--- src/rtl/stack_controller_if.sv ---
// rtl/stack_controller_if.sv - Controller <-> datapath bundle: opcode/zero in, control strobes and selects out
interface stack_controller_if;
  // Datapath status seen by the controller
  logic [2:0] opcode;
  logic       zero;
  // Control strobes and selects driven by the controller
  logic       IorD;
  logic       PC_write;
  logic       PC_src;
  logic       mem_read;
  logic       mem_write;
  logic       IR_write;
  logic       push;
  logic       pop;
  logic       tos;
  logic       A_write;
  logic       B_write;
  logic       ALU_srcA;
  logic [1:0] ALU_srcB;
  logic [1:0] push_src;
  logic [1:0] ALU_control;
  logic       AorB;

  modport master (
    input  opcode, zero,
    output IorD, PC_write, PC_src, mem_read, mem_write, IR_write,
           push, pop, tos, A_write, B_write,
           ALU_srcA, ALU_srcB, push_src, ALU_control, AorB
  );

  modport slave (
    output opcode, zero,
    input  IorD, PC_write, PC_src, mem_read, mem_write, IR_write,
           push, pop, tos, A_write, B_write,
           ALU_srcA, ALU_srcB, push_src, ALU_control, AorB
  );
endinterface

--- src/rtl/stack_controller.sv ---
// rtl/stack_controller.sv - Multi-cycle Moore control FSM for the stack processor (debug ports under CTRL_DBG_EN)
module stack_controller (
  input  logic clk,
  input  logic rst,
`ifdef CTRL_DBG_EN
  output logic [3:0] dbg_state,
  output logic       instr_done,
`endif
  stack_controller_if.master bus
);

  typedef enum logic [3:0] {
    S_IF       = 4'd0,
    S_ID       = 4'd1,
    S_POP_A    = 4'd2,
    S_POP_B    = 4'd3,
    S_EXEC     = 4'd4,
    S_PUSH_RES = 4'd5,
    S_MEM_RD   = 4'd6,
    S_PUSH_MEM = 4'd7,
    S_MEM_WR   = 4'd8,
    S_JMP      = 4'd9,
    S_TOS_A    = 4'd10,
    S_TEST     = 4'd11
  } state_t;

  localparam logic [2:0] OP_ADD  = 3'b000;
  localparam logic [2:0] OP_SUB  = 3'b001;
  localparam logic [2:0] OP_AND  = 3'b010;
  localparam logic [2:0] OP_NOT  = 3'b011;
  localparam logic [2:0] OP_PUSH = 3'b100;
  localparam logic [2:0] OP_POP  = 3'b101;
  localparam logic [2:0] OP_JMP  = 3'b110;
  localparam logic [2:0] OP_JZ   = 3'b111;

  typedef struct packed {
    logic       IorD;
    logic       PC_write;
    logic       PC_src;
    logic       mem_read;
    logic       mem_write;
    logic       IR_write;
    logic       push;
    logic       pop;
    logic       tos;
    logic       A_write;
    logic       B_write;
    logic       ALU_srcA;
    logic [1:0] ALU_srcB;
    logic [1:0] push_src;
    logic [1:0] ALU_control;
  } ctrl_t;

  // Control word for a state; evaluated on the next state so the outputs come straight from flops.
  // TEST's PC_write depends on the live zero flag and is added at the output stage instead.
  function automatic ctrl_t decode(input state_t s, input logic [1:0] alu_op);
    ctrl_t c;
    c = '0;
    case (s)
      S_IF: begin
        c.mem_read = 1'b1;
        c.IR_write = 1'b1;
        c.ALU_srcB = 2'b01;
        c.PC_write = 1'b1;
      end
      S_POP_A: begin
        c.pop     = 1'b1;
        c.A_write = 1'b1;
      end
      S_POP_B: begin
        c.pop     = 1'b1;
        c.B_write = 1'b1;
      end
      S_EXEC: begin
        c.ALU_srcA    = 1'b1;
        c.ALU_srcB    = 2'b00;
        c.ALU_control = alu_op;
      end
      S_PUSH_RES: begin
        c.push_src = 2'b10;
        c.push     = 1'b1;
      end
      S_MEM_RD: begin
        c.IorD     = 1'b1;
        c.mem_read = 1'b1;
      end
      S_PUSH_MEM: begin
        c.push_src = 2'b00;
        c.push     = 1'b1;
      end
      S_MEM_WR: begin
        c.IorD      = 1'b1;
        c.mem_write = 1'b1;
      end
      S_JMP: begin
        c.PC_src   = 1'b1;
        c.PC_write = 1'b1;
      end
      S_TOS_A: begin
        c.tos     = 1'b1;
        c.A_write = 1'b1;
      end
      S_TEST: begin
        c.ALU_srcA    = 1'b1;
        c.ALU_srcB    = 2'b10;
        c.ALU_control = 2'b00;
        c.PC_src      = 1'b1;
      end
      default: c = '0;
    endcase
    return c;
  endfunction

  state_t     state_q, state_d;
  logic [1:0] alu_op_q, alu_op_d;
  ctrl_t      ctrl_q;
  logic       out_en;

  // Next-state selection; the opcode is looked at only in ID and POP_A, and the ALU op is latched in ID
  always_comb begin
    state_d  = S_IF;
    alu_op_d = alu_op_q;
    case (state_q)
      S_IF: state_d = S_ID;
      S_ID: begin
        alu_op_d = bus.opcode[1:0];
        case (bus.opcode)
          OP_ADD, OP_SUB, OP_AND, OP_NOT, OP_POP: state_d = S_POP_A;
          OP_PUSH: state_d = S_MEM_RD;
          OP_JMP:  state_d = S_JMP;
          OP_JZ:   state_d = S_TOS_A;
          default: state_d = S_IF;
        endcase
      end
      S_POP_A: begin
        case (bus.opcode)
          OP_ADD, OP_SUB, OP_AND: state_d = S_POP_B;
          OP_NOT:  state_d = S_EXEC;
          OP_POP:  state_d = S_MEM_WR;
          default: state_d = S_IF;
        endcase
      end
      S_POP_B:    state_d = S_EXEC;
      S_EXEC:     state_d = S_PUSH_RES;
      S_PUSH_RES: state_d = S_IF;
      S_MEM_RD:   state_d = S_PUSH_MEM;
      S_PUSH_MEM: state_d = S_IF;
      S_MEM_WR:   state_d = S_IF;
      S_JMP:      state_d = S_IF;
      S_TOS_A:    state_d = S_TEST;
      S_TEST:     state_d = S_IF;
      default:    state_d = S_IF;
    endcase
  end

  // State, latched ALU op and registered control word
  always_ff @(posedge clk) begin
    if (rst) begin
      state_q  <= S_IF;
      alu_op_q <= 2'b00;
      ctrl_q   <= decode(S_IF, 2'b00);
    end else begin
      state_q  <= state_d;
      alu_op_q <= alu_op_d;
      ctrl_q   <= decode(state_d, alu_op_d);
    end
  end

  // Reset and any out-of-range state silence every output at once, without waiting for an edge
  assign out_en = ~rst && (state_q <= S_TEST);

  assign bus.IorD        = out_en & ctrl_q.IorD;
  assign bus.PC_write    = out_en & (ctrl_q.PC_write | ((state_q == S_TEST) & bus.zero));
  assign bus.PC_src      = out_en & ctrl_q.PC_src;
  assign bus.mem_read    = out_en & ctrl_q.mem_read;
  assign bus.mem_write   = out_en & ctrl_q.mem_write;
  assign bus.IR_write    = out_en & ctrl_q.IR_write;
  assign bus.push        = out_en & ctrl_q.push;
  assign bus.pop         = out_en & ctrl_q.pop;
  assign bus.tos         = out_en & ctrl_q.tos;
  assign bus.A_write     = out_en & ctrl_q.A_write;
  assign bus.B_write     = out_en & ctrl_q.B_write;
  assign bus.ALU_srcA    = out_en & ctrl_q.ALU_srcA;
  assign bus.ALU_srcB    = out_en ? ctrl_q.ALU_srcB : 2'b00;
  assign bus.push_src    = out_en ? ctrl_q.push_src : 2'b00;
  assign bus.ALU_control = out_en ? ctrl_q.ALU_control : 2'b00;
  assign bus.AorB        = 1'b0;

`ifdef CTRL_DBG_EN
  // Debug view: current state and a pulse in each instruction's final cycle
  assign dbg_state  = out_en ? state_q : 4'd0;
  assign instr_done = out_en & (state_q inside {S_PUSH_RES, S_PUSH_MEM, S_MEM_WR, S_JMP, S_TEST});
`endif

endmodule

--- src/flat_wrapper.sv ---
// flat-port wrapper written by rule: the top's interface ports become plain ports
module stack_controller_flat 
  (clk, rst, bus_opcode, bus_zero, bus_IorD, bus_PC_write, bus_PC_src, bus_mem_read, bus_mem_write, bus_IR_write, bus_push, bus_pop, bus_tos, bus_A_write, bus_B_write, bus_ALU_srcA, bus_ALU_srcB, bus_push_src, bus_ALU_control, bus_AorB);
  stack_controller_if bus_i ();
  input  logic clk;
  input  logic rst;
  input wire logic [$bits(bus_i.opcode)-1:0] bus_opcode;
  input wire logic [$bits(bus_i.zero)-1:0] bus_zero;
  output wire logic [$bits(bus_i.IorD)-1:0] bus_IorD;
  output wire logic [$bits(bus_i.PC_write)-1:0] bus_PC_write;
  output wire logic [$bits(bus_i.PC_src)-1:0] bus_PC_src;
  output wire logic [$bits(bus_i.mem_read)-1:0] bus_mem_read;
  output wire logic [$bits(bus_i.mem_write)-1:0] bus_mem_write;
  output wire logic [$bits(bus_i.IR_write)-1:0] bus_IR_write;
  output wire logic [$bits(bus_i.push)-1:0] bus_push;
  output wire logic [$bits(bus_i.pop)-1:0] bus_pop;
  output wire logic [$bits(bus_i.tos)-1:0] bus_tos;
  output wire logic [$bits(bus_i.A_write)-1:0] bus_A_write;
  output wire logic [$bits(bus_i.B_write)-1:0] bus_B_write;
  output wire logic [$bits(bus_i.ALU_srcA)-1:0] bus_ALU_srcA;
  output wire logic [$bits(bus_i.ALU_srcB)-1:0] bus_ALU_srcB;
  output wire logic [$bits(bus_i.push_src)-1:0] bus_push_src;
  output wire logic [$bits(bus_i.ALU_control)-1:0] bus_ALU_control;
  output wire logic [$bits(bus_i.AorB)-1:0] bus_AorB;
  assign bus_i.opcode = bus_opcode;
  assign bus_i.zero = bus_zero;
  assign bus_IorD = bus_i.IorD;
  assign bus_PC_write = bus_i.PC_write;
  assign bus_PC_src = bus_i.PC_src;
  assign bus_mem_read = bus_i.mem_read;
  assign bus_mem_write = bus_i.mem_write;
  assign bus_IR_write = bus_i.IR_write;
  assign bus_push = bus_i.push;
  assign bus_pop = bus_i.pop;
  assign bus_tos = bus_i.tos;
  assign bus_A_write = bus_i.A_write;
  assign bus_B_write = bus_i.B_write;
  assign bus_ALU_srcA = bus_i.ALU_srcA;
  assign bus_ALU_srcB = bus_i.ALU_srcB;
  assign bus_push_src = bus_i.push_src;
  assign bus_ALU_control = bus_i.ALU_control;
  assign bus_AorB = bus_i.AorB;
  stack_controller u_core (.clk(clk), .rst(rst), .bus(bus_i));
endmodule
--- config.mk ---
export PLATFORM = ihp-sg13g2
export DESIGN_NAME = stack_controller_flat
export DESIGN_NICKNAME = d
export VERILOG_FILES = /design/src/rtl/stack_controller_if.sv /design/src/rtl/stack_controller.sv /design/src/flat_wrapper.sv
export SDC_FILE = /design/constraint.sdc
export NUM_CORES = 1
export LEC_CHECK = 0
export ABC_AREA = 0
export BUFFER_PORTS_ARGS = -buffer_cell sg13g2_buf_2
export CAP_MARGIN = 0
export CORE_MARGIN = 24
export CORE_UTILIZATION = 44
export CTS_BUF_LIST = sg13g2_buf_16
export DETAILED_ROUTE_END_ITERATION = 8
export GPL_TIMING_DRIVEN = 0
export PLACE_DENSITY_LB_ADDON = 0.08
export SLEW_MARGIN = 20
export SYNTH_ARGS = -nofsm -noshare
export SYNTH_HDL_FRONTEND = slang
export SYNTH_SLANG_ARGS = --single-unit
--- constraint.sdc ---
create_clock -name clk -period 2.55 [get_ports clk]
set_input_delay 0.1275 -clock clk [delete_from_list [all_inputs] [get_ports clk]]
set_output_delay 0.1275 -clock clk [all_outputs]
set_load 0.02 [all_outputs]
==> impl_results.html, run 1 <==
<table>
<tr><th>Metric</th><th>Value</th></tr>
<tr><th colspan="2">Clock tree</th></tr>
<tr><td>Number of sinks handled by clock tree synthesis</td><td>22</td></tr>
<tr><td>Total of cells resized after clock tree synthesis</td><td>0</td></tr>
<tr><td>Clock slew at reported path FFs</td><td>approximately 0.02 ns</td></tr>
<tr><td>H-Tree Depth</td><td>2</td></tr>
<tr><td>CTS tree</td><td>built</td></tr>
<tr><td>Clock root cell</td><td>sg13g2_buf_16</td></tr>
<tr><td>Count of buffers added by post-CTS timing repair for setup</td><td>0</td></tr>
<tr><td>Number of buffers created by CTS</td><td>5</td></tr>
<tr><td>Total of hold buffers inserted after clock tree synthesis</td><td>0</td></tr>
<tr><td>Clk Latency, worst-skew pair</td><td>approximately 0.13 ns</td></tr>
<tr><td>Longest Clk Path Bufs</td><td>2</td></tr>
<tr><th colspan="2">Critical path</th></tr>
<tr><td>Worst Setup End Kind</td><td>output pin</td></tr>
<tr><td>Path type of the worst setup path</td><td>reg -&gt; out</td></tr>
<tr><td>Type of element launching the critical path</td><td>register</td></tr>
<tr><td>Required time worst endpoint</td><td>roughly 2.4 ns</td></tr>
<tr><td>R2R cell count</td><td>6</td></tr>
<tr><td>Data arrival time of the worst path</td><td>about 1.5 ns</td></tr>
<tr><td>Maximum fanout encountered on the critical timing path</td><td>8</td></tr>
<tr><th colspan="2">Floorplan</th></tr>
<tr><td>Number of placement rows</td><td>18</td></tr>
<tr><td>Horizontal die dimension</td><td>119 µm</td></tr>
<tr><td>Initial core utilization</td><td>between 40% and 50%</td></tr>
<tr><td>I/O pins</td><td>25</td></tr>
<tr><td>Area of the core</td><td>approximately 0.0048 mm²</td></tr>
<tr><td># Taps</td><td>0</td></tr>
<tr><td>Total Die Area</td><td>roughly 0.014 mm²</td></tr>
<tr><td>DIE HEIGHT</td><td>119 µm</td></tr>
<tr><th colspan="2">Outcome</th></tr>
<tr><td>Status</td><td>complete, no violations</td></tr>
<tr><th colspan="2">Pwr</th></tr>
<tr><td>Switching share of power</td><td>between 10% and 20%</td></tr>
<tr><td>Proportion of power drawn by the clock network</td><td>between 30% and 40%</td></tr>
<tr><td>Total chip power</td><td>roughly 1.0 mW</td></tr>
<tr><td>Internal power contribution</td><td>842 µW</td></tr>
<tr><td>Power density over cell area</td><td>357 mW/mm²</td></tr>
<tr><td>Worst vdd ir</td><td>0.00114 V</td></tr>
<tr><td>Combinational share of power</td><td>12.8%</td></tr>
<tr><td>Net switching power figure</td><td>182 µW</td></tr>
<tr><td>Sequential Power Share</td><td>approximately half</td></tr>
<tr><td>Leakage</td><td>between 100 and 150 nW</td></tr>
<tr><th colspan="2">Synth</th></tr>
<tr><td>Multiplexer share of the synthesized area</td><td>0%</td></tr>
<tr><td>Sequential fraction of the synthesis area</td><td>between 40 and 50%</td></tr>
<tr><td>Ys flop type</td><td>sg13g2_dfrbpq_1</td></tr>
<tr><td>Cell area after technology mapping</td><td>0.00223 mm²</td></tr>
<tr><td>Cells after Synth</td><td>about 130</td></tr>
<tr><td>Xor and xnor fraction of the mapped netlist area</td><td>0%</td></tr>
<tr><td>Number of distinct library cells after synthesis</td><td>31</td></tr>
<tr><td>Library cell with the largest summed area after synthesis</td><td>sg13g2_dfrbpq_1</td></tr>
<tr><td>Warning count from the yosys run</td><td>1</td></tr>
<tr><td>Synthesized-area fraction occupied by ao, oa, aoi and oai cells</td><td>between 10% and 20%</td></tr>
<tr><td>Post-synthesis share of cell area spent on and, or, nand and nor gates</td><td>between 30% and 40%</td></tr>
<tr><td>Largest family of logic cells by synthesized area</td><td>simple AND/OR/NAND/NOR gates</td></tr>
<tr><td>Share of the synthesized area in the top cell type</td><td>about half</td></tr>
<tr><td>Yosys reg bits</td><td>22</td></tr>
<tr><td>Cell types occupying the most area after synthesis</td><td>sg13g2_dfrbpq_1 (48%), sg13g2_and2_1 (8.5%), sg13g2_buf_16 (4.1%)</td></tr>
<tr><td>Mean instance size in the synthesized netlist</td><td>approximately 17 µm²</td></tr>
<tr><th colspan="2">Final layout</th></tr>
<tr><td>Fraction of final layout cells sized beyond drive strength 1</td><td>22.6%</td></tr>
<tr><td>Antenna cell count</td><td>0</td></tr>
<tr><td>Post-route cell area</td><td>roughly 0.0029 mm²</td></tr>
<tr><td>Net total in the final layout</td><td>about 190</td></tr>
<tr><td>Area added between synthesis and finish</td><td>28.6%</td></tr>
<tr><td>Multi-input gate area in the final layout</td><td>about 930 µm²</td></tr>
<tr><td>Fill cell count</td><td>approximately 280</td></tr>
<tr><td>Sequential cell area</td><td>0.00108 mm²</td></tr>
<tr><td>Final core occ</td><td>roughly three fifths</td></tr>
<tr><th colspan="2">Flow run</th></tr>
<tr><td>Maximum Capacitance Violations</td><td>0</td></tr>
<tr><th colspan="2">Timing</th></tr>
<tr><td>Pins over their fanout limit</td><td>0</td></tr>
<tr><td>Unrepaired setup endpoints after global routing</td><td>no</td></tr>
<tr><td>Worst Clk Skew</td><td>0.000913 ns</td></tr>
<tr><td>Sum Neg Setup Slack</td><td>0 ns</td></tr>
<tr><td>Max Transition Viols Final</td><td>0</td></tr>
<tr><td>Worst relative slew slack</td><td>about 89%</td></tr>
<tr><td>Final clock period utilization by the worst path</td><td>about three fifths</td></tr>
<tr><td>Hold Worst Slack</td><td>a little under 0.2 ns</td></tr>
<tr><td>Fmax achieved</td><td>636 MHz</td></tr>
<tr><td>Tightest Pin Transition</td><td>~0.29 ns</td></tr>
<tr><td>Final Hold Vio Count</td><td>0</td></tr>
<tr><td>Time the final worst path needs with I/O delays and setup</td><td>around 1.6 ns</td></tr>
<tr><td>Number of setup violations in the final report</td><td>0</td></tr>
<tr><th colspan="2">Global route</th></tr>
<tr><td>Total Routing Usage GR</td><td>between 4 and 5%</td></tr>
<tr><td>Metal3 GRT Util</td><td>7.02%</td></tr>
<tr><td>Via count of the first global-routing pass</td><td>between 1,000 and 1,500</td></tr>
<tr><td>Grt Metal2 use</td><td>between 10% and 20%</td></tr>
<tr><td>Most used routing layer in global routing</td><td>Metal2</td></tr>
<tr><td>Grt Metal4 use</td><td>0%</td></tr>
<tr><td>First-pass GRT wire length</td><td>approximately 6400 µm</td></tr>
<tr><td>Pin count of the biggest net entering global routing</td><td>9</td></tr>
<tr><td>Initial antenna violation count</td><td>0</td></tr>
<tr><td>Remaining Overflow, GRT</td><td>0</td></tr>
<tr><th colspan="2">Hold path</th></tr>
<tr><td>Min-Delay Path Depth</td><td>3</td></tr>
<tr><td>Class of the tightest hold or removal check</td><td>in -&gt; reg</td></tr>
<tr><th colspan="2">Place</th></tr>
<tr><td>Global placer's final weighted congestion</td><td>0.502</td></tr>
<tr><td>Total cell area at the placement stage</td><td>around 0.0026 mm²</td></tr>
<tr><td>Detailed placer's ending HPWL</td><td>roughly 3300 µm</td></tr>
<tr><td>Quantity of I/O buffers inserted on ports</td><td>21</td></tr>
<tr><th colspan="2">Detailed routing</th></tr>
<tr><td>Final wirelength</td><td>about 4100 µm</td></tr>
<tr><td>Post-detailed-route count of antenna-violating nets</td><td>0</td></tr>
<tr><td>Number of vias after detailed routing</td><td>approximately 980</td></tr>
<tr><td>Number of violations reported at the end of detailed-routing iteration 0</td><td>just over 80</td></tr>
<tr><td>Wirelength per Cell</td><td>21.9 µm</td></tr>
<tr><td>DRC errors left</td><td>0</td></tr>
<tr><td>Vias per cell</td><td>about 5.3</td></tr>
<tr><td>Number of search-and-repair iterations in the first detailed-routing pass</td><td>4</td></tr>
</table>
-- state kept, by name, summed over array words and instances (netlist names) --
name / count
u_core.ctrl_q: 16
u_core.alu_op_q: 2
u_core.state_q: 4
-- metal layers --
metal | routed length [µm] | up-vias
Metal5 | 0 | -
Metal4 | 78 | 0
Metal3 | 1880 | 15
Metal2 | 2120 | 432
Metal1 | - | 536
-- per-stage QoR --
stage          worst slack, ns  instances
6_report                 0.977        186
5_1_grt                  0.837        186
4_1_cts                  0.939        186
3_5_place_dp              1.09        179
3_3_place_gp              1.39        172
2_1_floorplan             1.50        151
-- synthesized netlist by cell type (2+ instances only) --
| library cell | count |
|---|---|
| sg13g2_a21o_1 | 5 |
| sg13g2_a21oi_1 | 7 |
| sg13g2_a221oi_1 | 2 |
| sg13g2_a22oi_1 | 2 |
| sg13g2_and2_1 | 21 |
| sg13g2_buf_1 | 4 |
| sg13g2_buf_16 | 2 |
| sg13g2_buf_8 | 2 |
| sg13g2_dfrbpq_1 | 22 |
| sg13g2_inv_1 | 4 |
| sg13g2_nand2_1 | 2 |
| sg13g2_nand2b_1 | 7 |
| sg13g2_nand2b_2 | 2 |
| sg13g2_nand3_1 | 2 |
| sg13g2_nand3b_1 | 2 |
| sg13g2_nor2_1 | 10 |
| sg13g2_nor2_2 | 2 |
| sg13g2_nor2b_1 | 3 |
| sg13g2_nor3_1 | 3 |
| sg13g2_nor4_1 | 3 |
| sg13g2_nor4_2 | 4 |
| sg13g2_o21ai_1 | 5 |
| sg13g2_or2_1 | 5 |
-- placed cells by master, fill, tap and decap left out, types with 3 or more instances in the layout --
| master | count |
|---|---|
| sg13g2_a21o_1 | 5 |
| sg13g2_a21oi_1 | 7 |
| sg13g2_and2_1 | 21 |
| sg13g2_buf_1 | 11 |
| sg13g2_buf_16 | 7 |
| sg13g2_buf_2 | 22 |
| sg13g2_dfrbpq_1 | 22 |
| sg13g2_inv_1 | 6 |
| sg13g2_nand2b_1 | 7 |
| sg13g2_nor2_1 | 10 |
| sg13g2_nor2b_1 | 3 |
| sg13g2_nor3_1 | 3 |
| sg13g2_nor4_1 | 3 |
| sg13g2_nor4_2 | 4 |
| sg13g2_o21ai_1 | 5 |
| sg13g2_or2_1 | 5 |
| sg13g2_tiehi | 22 |
-- worst max-delay path: stages (launching register included) --
cell and delay [ns]:
sg13g2_dfrbpq_1 0.20, sg13g2_buf_16 0.09, sg13g2_buf_1 0.14, sg13g2_and2_1 0.13, sg13g2_nor2_2 0.13, sg13g2_buf_1 0.14
sg13g2_buf_1 0.18, sg13g2_and2_1 0.14, sg13g2_buf_1 0.07, sg13g2_buf_2 0.09
-- cell families (layout without fill, tap and decap cells) --
group / count (synthesis) / in the layout
AND/OR/NAND/NOR: 70 / 70
flip-flops: 22 / 22
AO/OA/AOI/OAI: 21 / 21
buffers and inverters: 14 / 49
other: 2 / 24
-- path summary, 6_finish.rpt --
path / from / endpoint / slack, ns
worst min register to register: u_core.state_q[1] / u_core.ctrl_q[3] / 0.32
worst max register to register: u_core.state_q[2] / u_core.ctrl_q[16] / 1.29
worst max-delay path: u_core.state_q[2] / bus_ALU_srcB[0] / 0.98
worst min-delay path: rst / u_core.ctrl_q[6] / 0.20
-- layout make-up --
class | instances | share of cell area (%)
clock inverters | 2 | 0.380
repair buffers | 28 | 8.41
multi-input cells | 91 | 32.3
plain buffers | 10 | 6.64
flip-flops and latches | 22 | 37.6
clock buffers | 5 | 7.91
inverters | 4 | 0.759
tie cells | 24 | 6.07
-- power groups by stage --
stage          Combinational [mW]  Sequential [mW]  Clock [mW]
2_1_floorplan              0.0967            0.503           0
3_3_place_gp                0.124            0.504           0
3_5_place_dp                0.129            0.505           0
4_1_cts                     0.130            0.501       0.399
5_1_grt                     0.145            0.502       0.413
6_report                    0.131            0.501       0.392
(Power assumes the default switching activity.)
==> inputs of run 2 (changes only) <==
==> constraint.sdc (replaced) <==
create_clock -name clk -period 1.5 [get_ports clk]
set_input_delay 0.075 -clock clk [delete_from_list [all_inputs] [get_ports clk]]
set_output_delay 0.075 -clock clk [all_outputs]
set_load 0.02 [all_outputs]
==> run 2 against run 1 <==
Flip-flop and latch count unchanged. Global-route usage about the same. Power up 70%. Worst hold slack worse by 0.053 ns. Combinational power up 70%.
==> impl_results.html, run 2 (synthesis results as in run 1) <==
<table>
<tr><th>Metric</th><th>Value</th></tr>
<tr><th colspan="2">Floorplan</th></tr>
<tr><td>Initial core utilization</td><td>a little under half</td></tr>
<tr><td>Total Die Area</td><td>between 0.01 and 0.015 mm²</td></tr>
<tr><td>Horizontal die dimension</td><td>119 µm</td></tr>
<tr><td>Number of placement rows</td><td>18</td></tr>
<tr><td>Area of the core</td><td>between 0.004 and 0.005 mm²</td></tr>
<tr><td>I/O pins</td><td>25</td></tr>
<tr><td>DIE HEIGHT</td><td>119 µm</td></tr>
<tr><td># Taps</td><td>0</td></tr>
<tr><th colspan="2">Timing</th></tr>
<tr><td>Tightest Pin Transition</td><td>~0.28 ns</td></tr>
<tr><td>Time the final worst path needs with I/O delays and setup</td><td>between 1 and 1.5 ns</td></tr>
<tr><td>Fin worst setup slack</td><td>0.151 ns</td></tr>
<tr><td>Final Hold Vio Count</td><td>0</td></tr>
<tr><td>Worst relative slew slack</td><td>88.7%</td></tr>
<tr><td>Worst Clk Skew</td><td>between 0.0008 and 0.0009 ns</td></tr>
<tr><td>Max Transition Viols Final</td><td>0</td></tr>
<tr><td>Hold Worst Slack</td><td>roughly 0.14 ns</td></tr>
<tr><td>Pins over their fanout limit</td><td>0</td></tr>
<tr><td>Number of setup violations in the final report</td><td>0</td></tr>
<tr><td>Fmax achieved</td><td>roughly 740 MHz</td></tr>
<tr><td>Final clock period utilization by the worst path</td><td>between 80% and 90%</td></tr>
<tr><td>Sum Neg Setup Slack</td><td>0 ns</td></tr>
<tr><td>Unrepaired setup endpoints after global routing</td><td>no</td></tr>
<tr><th colspan="2">Outcome</th></tr>
<tr><td>Status</td><td>complete, no violations</td></tr>
<tr><th colspan="2">Final layout</th></tr>
<tr><td>Biggest register</td><td>u_core.ctrl_q</td></tr>
<tr><td>Post-route cell area</td><td>~0.0029 mm²</td></tr>
<tr><td>Most frequent cells in the layout</td><td>sg13g2_buf_2 (22), sg13g2_dfrbpq_1 (22), sg13g2_tiehi (22)</td></tr>
<tr><td>Largest registers</td><td>u_core.ctrl_q x16, u_core.state_q x4, u_core.alu_op_q x2</td></tr>
<tr><td>Final core occ</td><td>between 50 and 60%</td></tr>
<tr><td>Fraction of final layout cells sized beyond drive strength 1</td><td>a little under a quarter</td></tr>
<tr><td>Antenna cell count</td><td>0</td></tr>
<tr><td>Area added between synthesis and finish</td><td>29.3%</td></tr>
<tr><td>Net total in the final layout</td><td>between 150 and 200</td></tr>
<tr><td>Number of flip-flops in the largest register</td><td>16</td></tr>
<tr><th colspan="2">Detailed routing</th></tr>
<tr><td>Final wirelength</td><td>~4100 µm</td></tr>
<tr><td>Number of violations reported at the end of detailed-routing iteration 0</td><td>98</td></tr>
<tr><td>Number of search-and-repair iterations in the first detailed-routing pass</td><td>4</td></tr>
<tr><td>Vias per cell</td><td>5.23</td></tr>
<tr><td>DRC errors left</td><td>0</td></tr>
<tr><td>Post-detailed-route count of antenna-violating nets</td><td>0</td></tr>
<tr><td>Wirelength per Cell</td><td>21.8 µm</td></tr>
<tr><td>Number of vias after detailed routing</td><td>978</td></tr>
<tr><th colspan="2">Clock tree</th></tr>
<tr><td>Number of buffers created by CTS</td><td>5</td></tr>
<tr><td>Number of sinks handled by clock tree synthesis</td><td>22</td></tr>
<tr><td>CTS tree</td><td>built</td></tr>
<tr><td>Clock slew at reported path FFs</td><td>approximately 0.020 ns</td></tr>
<tr><td>H-Tree Depth</td><td>2</td></tr>
<tr><td>Clock root cell</td><td>sg13g2_buf_16</td></tr>
<tr><td>Total of hold buffers inserted after clock tree synthesis</td><td>0</td></tr>
<tr><td>Clk Latency, worst-skew pair</td><td>around 0.13 ns</td></tr>
<tr><td>Longest Clk Path Bufs</td><td>2</td></tr>
<tr><th colspan="2">Pwr</th></tr>
<tr><td>Net switching power figure</td><td>309 µW</td></tr>
<tr><td>Sequential Power Share</td><td>about half</td></tr>
<tr><td>Power density over cell area</td><td>around 600 mW/mm²</td></tr>
<tr><td>Internal power contribution</td><td>1.43 mW</td></tr>
<tr><td>Combinational share of power</td><td>approximately an eighth</td></tr>
<tr><td>Worst vdd ir</td><td>a little under 0.002 V</td></tr>
<tr><td>Proportion of power drawn by the clock network</td><td>a little under two fifths</td></tr>
<tr><td>Switching share of power</td><td>around 18%</td></tr>
<tr><td>Leakage</td><td>~140 nW</td></tr>
<tr><th colspan="2">Place</th></tr>
<tr><td>Total cell area at the placement stage</td><td>roughly 0.0026 mm²</td></tr>
<tr><td>Pre-CTS setup slack</td><td>slightly above 0.09 ns</td></tr>
<tr><td>Detailed placer's ending HPWL</td><td>between 3000 and 4000 µm</td></tr>
<tr><td>Quantity of I/O buffers inserted on ports</td><td>21</td></tr>
<tr><td>Global placer's final weighted congestion</td><td>between 0.5 and 0.6</td></tr>
<tr><th colspan="2">Critical path</th></tr>
<tr><td>Required time worst endpoint</td><td>1.42 ns</td></tr>
<tr><td>Maximum fanout encountered on the critical timing path</td><td>8</td></tr>
<tr><td>Path type of the worst setup path</td><td>reg -&gt; out</td></tr>
<tr><td>Count of buffering cells on the critical path with inverters included</td><td>5</td></tr>
<tr><td>Maximum cell stage delay along the critical path</td><td>roughly 0.20 ns</td></tr>
<tr><td>Cells along the critical path</td><td>buf_16 -&gt; buf_1 -&gt; and2_1 -&gt; nor2_2 -&gt; buf_4 -&gt; and2_1 -&gt; buf_1 -&gt; buf_2</td></tr>
<tr><td>Master of the slowest instance on the critical path</td><td>sg13g2_dfrbpq_1</td></tr>
<tr><td>Worst path top cell family by delay</td><td>buffers and inverters</td></tr>
<tr><td>Data arrival time of the worst path</td><td>1.27 ns</td></tr>
<tr><td>Type of element launching the critical path</td><td>register</td></tr>
<tr><td>Worst Setup End Kind</td><td>output pin</td></tr>
<tr><th colspan="2">Global route</th></tr>
<tr><td>First-pass GRT wire length</td><td>6420 µm</td></tr>
<tr><td>Initial antenna violation count</td><td>0</td></tr>
<tr><td>Via count of the first global-routing pass</td><td>approximately 1,000</td></tr>
<tr><td>Total Routing Usage GR</td><td>under 10%</td></tr>
<tr><td>Pin count of the biggest net entering global routing</td><td>9</td></tr>
<tr><td>Remaining Overflow, GRT</td><td>0</td></tr>
<tr><th colspan="2">Hold path</th></tr>
<tr><td>Class of the tightest hold or removal check</td><td>in -&gt; reg</td></tr>
<tr><th colspan="2">Flow run</th></tr>
<tr><td>Maximum Capacitance Violations</td><td>0</td></tr>
</table>
## run 2: cell types whose count changed in the layout (fill, tap and decap cells not counted), sizes merged
cell and delta:
buf +1
## run 2: final cells by class
cell class,instances,area (µm²)
Fill cell,275,1950
Sequential cell,22,1080
Tie cell,24,174
Clock inverter,2,10.9
Timing Repair Buffer,30,263
Inverter,4,21.8
Clock buffer,5,227
Multi-Input combinational cell,91,925
Buffer,9,183
## run 2: per-stage QoR
stage | total power [mW] | std cells
after global placement | 1.07 | 172
after floorplan | 1.02 | 151
after CTS | 1.75 | 186
final | 1.74 | 187
after detailed placement | 1.08 | 179
after global routing | 1.80 | 187
## run 2: power groups by stage
stage          Sequential, mW  Combinational (mW)  Clock (mW)
4_1_cts                 0.852               0.221       0.678
3_5_place_dp            0.858               0.220           0
2_1_floorplan           0.856               0.164           0
6_report                0.852               0.223       0.666
5_1_grt                 0.854               0.248       0.702
3_3_place_gp            0.856               0.212           0
## run 2: final timing paths
check / start / to / slack (ns) / cells after the start
min reg2reg: u_core.state_q[1] / u_core.ctrl_q[3] / 0.32 / 2
min: rst / u_core.ctrl_q[6] / 0.14 / 3
max: u_core.state_q[2] / bus_ALU_srcB[0] / 0.15 / 8
max reg2reg: u_core.state_q[2] / u_core.ctrl_q[16] / 0.24 / 6
## run 2: metal layers
layer	track usage, %	wire length (µm)	share of wire (%)	vias to the layer above
Metal1	-	-	-	536
Metal2	10.4	2100	51	425
Metal3	7.02	1880	46	17
Metal4	0	105	2.6	0
Metal5	0	0	0	-
## run 2: worst reg2reg max path, stage delays in order, from the launching register on
cell and delay [ns]:
sg13g2_dfrbpq_1 0.22, sg13g2_buf_16 0.10, sg13g2_buf_1 0.15, sg13g2_or2_1 0.15, sg13g2_nor4_2 0.06, sg13g2_nor4_2 0.28, sg13g2_a21o_1 0.18
## run 2: timing repair
item,in CTS,in global routing
setup buffers,0,2
resized for setup,1,1
pin swaps,0,1
setup endpoints to repair,1,8
==> inputs of run 3 (changes only) <==
--- a/config.mk
+++ b/config.mk
@@ -6,12 +6,12 @@
 export NUM_CORES = 1
 export LEC_CHECK = 0
 export ABC_AREA = 0
-export BUFFER_PORTS_ARGS = -buffer_cell sg13g2_buf_2
 export CAP_MARGIN = 0
 export CORE_MARGIN = 24
 export CORE_UTILIZATION = 44
 export CTS_BUF_LIST = sg13g2_buf_16
 export DETAILED_ROUTE_END_ITERATION = 8
+export DONT_BUFFER_PORTS = 1
 export GPL_TIMING_DRIVEN = 0
 export PLACE_DENSITY_LB_ADDON = 0.08
 export SLEW_MARGIN = 20
==> run 3 against run 2 <==
Non-clock buffer count shrank 21. Sequential power hardly changed. Worst hold slack got worse by 0.081 ns. Routed wire length is 2.8% lower. Clock skew up 0.00065 ns. Via count shrank 5.9%. Fmax fell by 1.1%. Global-route usage shrank 0.094 points. Power down 0.98%. Clock-buffer cell count unchanged. Flip-flop and latch count unchanged. Cell area shrank 6.7%. Critical path type unchanged. Largest cell class unchanged.
==> impl_results.html, run 3 (synthesis results as in run 1) <==
<table>
<tr><th>Metric</th><th>Value</th></tr>
<tr><th colspan="2">Outcome</th></tr>
<tr><td>Status</td><td>complete, no violations</td></tr>
<tr><th colspan="2">Timing</th></tr>
<tr><td>Hold Worst Slack</td><td>between 0.06 and 0.07 ns</td></tr>
<tr><td>Max Transition Viols Final</td><td>0</td></tr>
<tr><td>Fmax achieved</td><td>approximately 730 MHz</td></tr>
<tr><td>Pins over their fanout limit</td><td>0</td></tr>
<tr><td>Worst relative slew slack</td><td>about 88%</td></tr>
<tr><td>Final clock period utilization by the worst path</td><td>90.9%</td></tr>
<tr><td>Number of setup violations in the final report</td><td>0</td></tr>
<tr><td>Sum Neg Setup Slack</td><td>0 ns</td></tr>
<tr><td>Tightest Pin Transition</td><td>0.301 ns</td></tr>
<tr><td>Worst Clk Skew</td><td>0.00152 ns</td></tr>
<tr><td>Unrepaired setup endpoints after global routing</td><td>no</td></tr>
<tr><td>Final Hold Vio Count</td><td>0</td></tr>
<tr><td>Time the final worst path needs with I/O delays and setup</td><td>about 1.4 ns</td></tr>
<tr><th colspan="2">Detailed routing</th></tr>
<tr><td>Post-detailed-route count of antenna-violating nets</td><td>0</td></tr>
<tr><td>Vias per cell</td><td>around 5.5</td></tr>
<tr><td>Number of search-and-repair iterations in the first detailed-routing pass</td><td>4</td></tr>
<tr><td>Final wirelength</td><td>about 4000 µm</td></tr>
<tr><td>DRC errors left</td><td>0</td></tr>
<tr><td>Wirelength per Cell</td><td>between 20 and 25 µm</td></tr>
<tr><td>Number of vias after detailed routing</td><td>920</td></tr>
<tr><td>Number of violations reported at the end of detailed-routing iteration 0</td><td>60</td></tr>
<tr><th colspan="2">Critical path</th></tr>
<tr><td>Required time worst endpoint</td><td>approximately 1.4 ns</td></tr>
<tr><td>R2R Setup Slk</td><td>~0.23 ns</td></tr>
<tr><td>Path type of the worst setup path</td><td>reg -&gt; out</td></tr>
<tr><td>Worst Setup EP</td><td>bus_ALU_srcB[0]</td></tr>
<tr><td>End of the worst register-to-register path</td><td>u_core.ctrl_q[4]</td></tr>
<tr><td>Data arrival time of the worst path</td><td>1.29 ns</td></tr>
<tr><td>Crit path from</td><td>u_core.state_q[2]</td></tr>
<tr><td>R2R cell count</td><td>6</td></tr>
<tr><td>Type of element launching the critical path</td><td>register</td></tr>
<tr><td>Maximum fanout encountered on the critical timing path</td><td>8</td></tr>
<tr><td>Worst Setup End Kind</td><td>output pin</td></tr>
<tr><td>R2r startpoint</td><td>u_core.state_q[2]</td></tr>
<tr><th colspan="2">Flow run</th></tr>
<tr><td>Maximum Capacitance Violations</td><td>0</td></tr>
<tr><th colspan="2">Clock tree</th></tr>
<tr><td>Number of sinks handled by clock tree synthesis</td><td>22</td></tr>
<tr><td>Clock root cell</td><td>sg13g2_buf_16</td></tr>
<tr><td>Number of buffers created by CTS</td><td>5</td></tr>
<tr><td>Clk Latency, worst-skew pair</td><td>approximately 0.13 ns</td></tr>
<tr><td>Longest Clk Path Bufs</td><td>2</td></tr>
<tr><td>H-Tree Depth</td><td>2</td></tr>
<tr><td>Total of hold buffers inserted after clock tree synthesis</td><td>0</td></tr>
<tr><td>CTS tree</td><td>built</td></tr>
<tr><td>Clock slew at reported path FFs</td><td>about 0.020 ns</td></tr>
<tr><th colspan="2">Final layout</th></tr>
<tr><td>Fraction of final layout cells sized beyond drive strength 1</td><td>~14%</td></tr>
<tr><td>Largest registers</td><td>u_core.ctrl_q x16, u_core.state_q x4, u_core.alu_op_q x2</td></tr>
<tr><td>Fill cell count</td><td>roughly 270</td></tr>
<tr><td>Multi-input gate area in the final layout</td><td>927 µm²</td></tr>
<tr><td>Most frequent cells in the layout</td><td>sg13g2_dfrbpq_1 (22), sg13g2_tiehi (22), sg13g2_and2_1 (20)</td></tr>
<tr><td>Number of flip-flops in the largest register</td><td>16</td></tr>
<tr><td>Sequential cell area</td><td>0.00108 mm²</td></tr>
<tr><td>Area added between synthesis and finish</td><td>20.6%</td></tr>
<tr><td>Net total in the final layout</td><td>172</td></tr>
<tr><td>Biggest register</td><td>u_core.ctrl_q</td></tr>
<tr><td>Antenna cell count</td><td>0</td></tr>
<tr><th colspan="2">Global route</th></tr>
<tr><td>Initial antenna violation count</td><td>0</td></tr>
<tr><td>Via count of the first global-routing pass</td><td>939</td></tr>
<tr><td>Pin count of the biggest net entering global routing</td><td>9</td></tr>
<tr><td>Total Routing Usage GR</td><td>under 10%</td></tr>
<tr><td>Remaining Overflow, GRT</td><td>0</td></tr>
<tr><td>First-pass GRT wire length</td><td>between 6000 and 7000 µm</td></tr>
<tr><th colspan="2">Floorplan</th></tr>
<tr><td>Area of the core</td><td>around 0.0048 mm²</td></tr>
<tr><td>I/O pins</td><td>25</td></tr>
<tr><td>DIE HEIGHT</td><td>~120 µm</td></tr>
<tr><td>Number of placement rows</td><td>18</td></tr>
<tr><td># Taps</td><td>0</td></tr>
<tr><td>Total Die Area</td><td>approximately 0.014 mm²</td></tr>
<tr><td>Horizontal die dimension</td><td>~120 µm</td></tr>
<tr><td>Initial core utilization</td><td>a little under half</td></tr>
<tr><th colspan="2">Place</th></tr>
<tr><td>Global placer's final weighted congestion</td><td>between 0.5 and 0.6</td></tr>
<tr><td>Detailed placer's ending HPWL</td><td>3210 µm</td></tr>
<tr><td>Quantity of I/O buffers inserted on ports</td><td>0</td></tr>
<tr><th colspan="2">Pwr</th></tr>
<tr><td>Power density over cell area</td><td>~640 mW/mm²</td></tr>
<tr><td>Leakage</td><td>149 nW</td></tr>
<tr><td>Worst vdd ir</td><td>0.00203 V</td></tr>
<tr><th colspan="2">Hold path</th></tr>
<tr><td>Class of the tightest hold or removal check</td><td>in -&gt; reg</td></tr>
<tr><td>Min-Delay Path Depth</td><td>2</td></tr>
</table>
## run 3: routing by layer
metal | global-route usage [%] | wire (µm) | up-vias
Metal1 | - | - | 497
Metal2 | 10.5 | 1980 | 392
Metal3 | 6.56 | 1840 | 31
Metal4 | 0 | 153 | 0
Metal5 | 0 | 0 | -
## run 3: repair_timing
item / 4_1_cts / 5_1_grt
resized for setup: 2 / 0
setup buffers: 1 / 0
setup endpoints to repair: 1 / 0
## run 3: final cells by class
| class | instances | share of cell area [%] |
|---|---|---|
| clock buffers | 5 | 8.43 |
| plain buffers | 10 | 7.09 |
| flip-flops and latches | 22 | 40.1 |
| tie cells | 24 | 6.48 |
| inverters | 4 | 0.810 |
| clock inverters | 2 | 0.405 |
| repair buffers | 8 | 2.23 |
| multi-input cells | 91 | 34.5 |
## run 3: through the flow
stage	cells	utilization (%)	setup slack [ns]	area, µm²	total power, mW
6_report	166	55.6	0.136	2690	1.72
5_1_grt	166	55.6	0.0107	2690	1.78
4_1_cts	166	55.6	0.0780	2690	1.74
3_5_place_dp	158	50.5	0.0483	2440	1.06
3_3_place_gp	151	49.4	0.322	2390	1.05
2_1_floorplan	151	-	0.506	2390	1.02
## run 3: how the worst min path moves through the flow
stage | end | start | slack [ns]
final | u_core.ctrl_q[13] | bus_opcode[0] | 0.06
after global routing | u_core.ctrl_q[13] | bus_opcode[0] | 0.07
after CTS | u_core.ctrl_q[13] | bus_opcode[0] | 0.06
after detailed placement | u_core.ctrl_q[13] | bus_opcode[0] | 0.20
after global placement | u_core.ctrl_q[13] | bus_opcode[0] | 0.20
after floorplan | u_core.ctrl_q[13] | bus_opcode[0] | 0.18
## run 3: worst max-delay path, stage by stage, from the launching register on
cell             delay [ns]
sg13g2_dfrbpq_1        0.20
sg13g2_buf_16          0.09
sg13g2_buf_1           0.14
sg13g2_and2_1          0.13
sg13g2_nor2_2          0.07
sg13g2_buf_1           0.11
sg13g2_buf_2           0.13
sg13g2_and2_2          0.16
sg13g2_buf_1           0.13
## run 3: power breakdown
part           switching [mW]  internal [mW]  total (mW)
Combinational           0.116         0.0898       0.206
Clock                   0.178          0.489       0.666
Sequential            0.00868          0.843       0.851
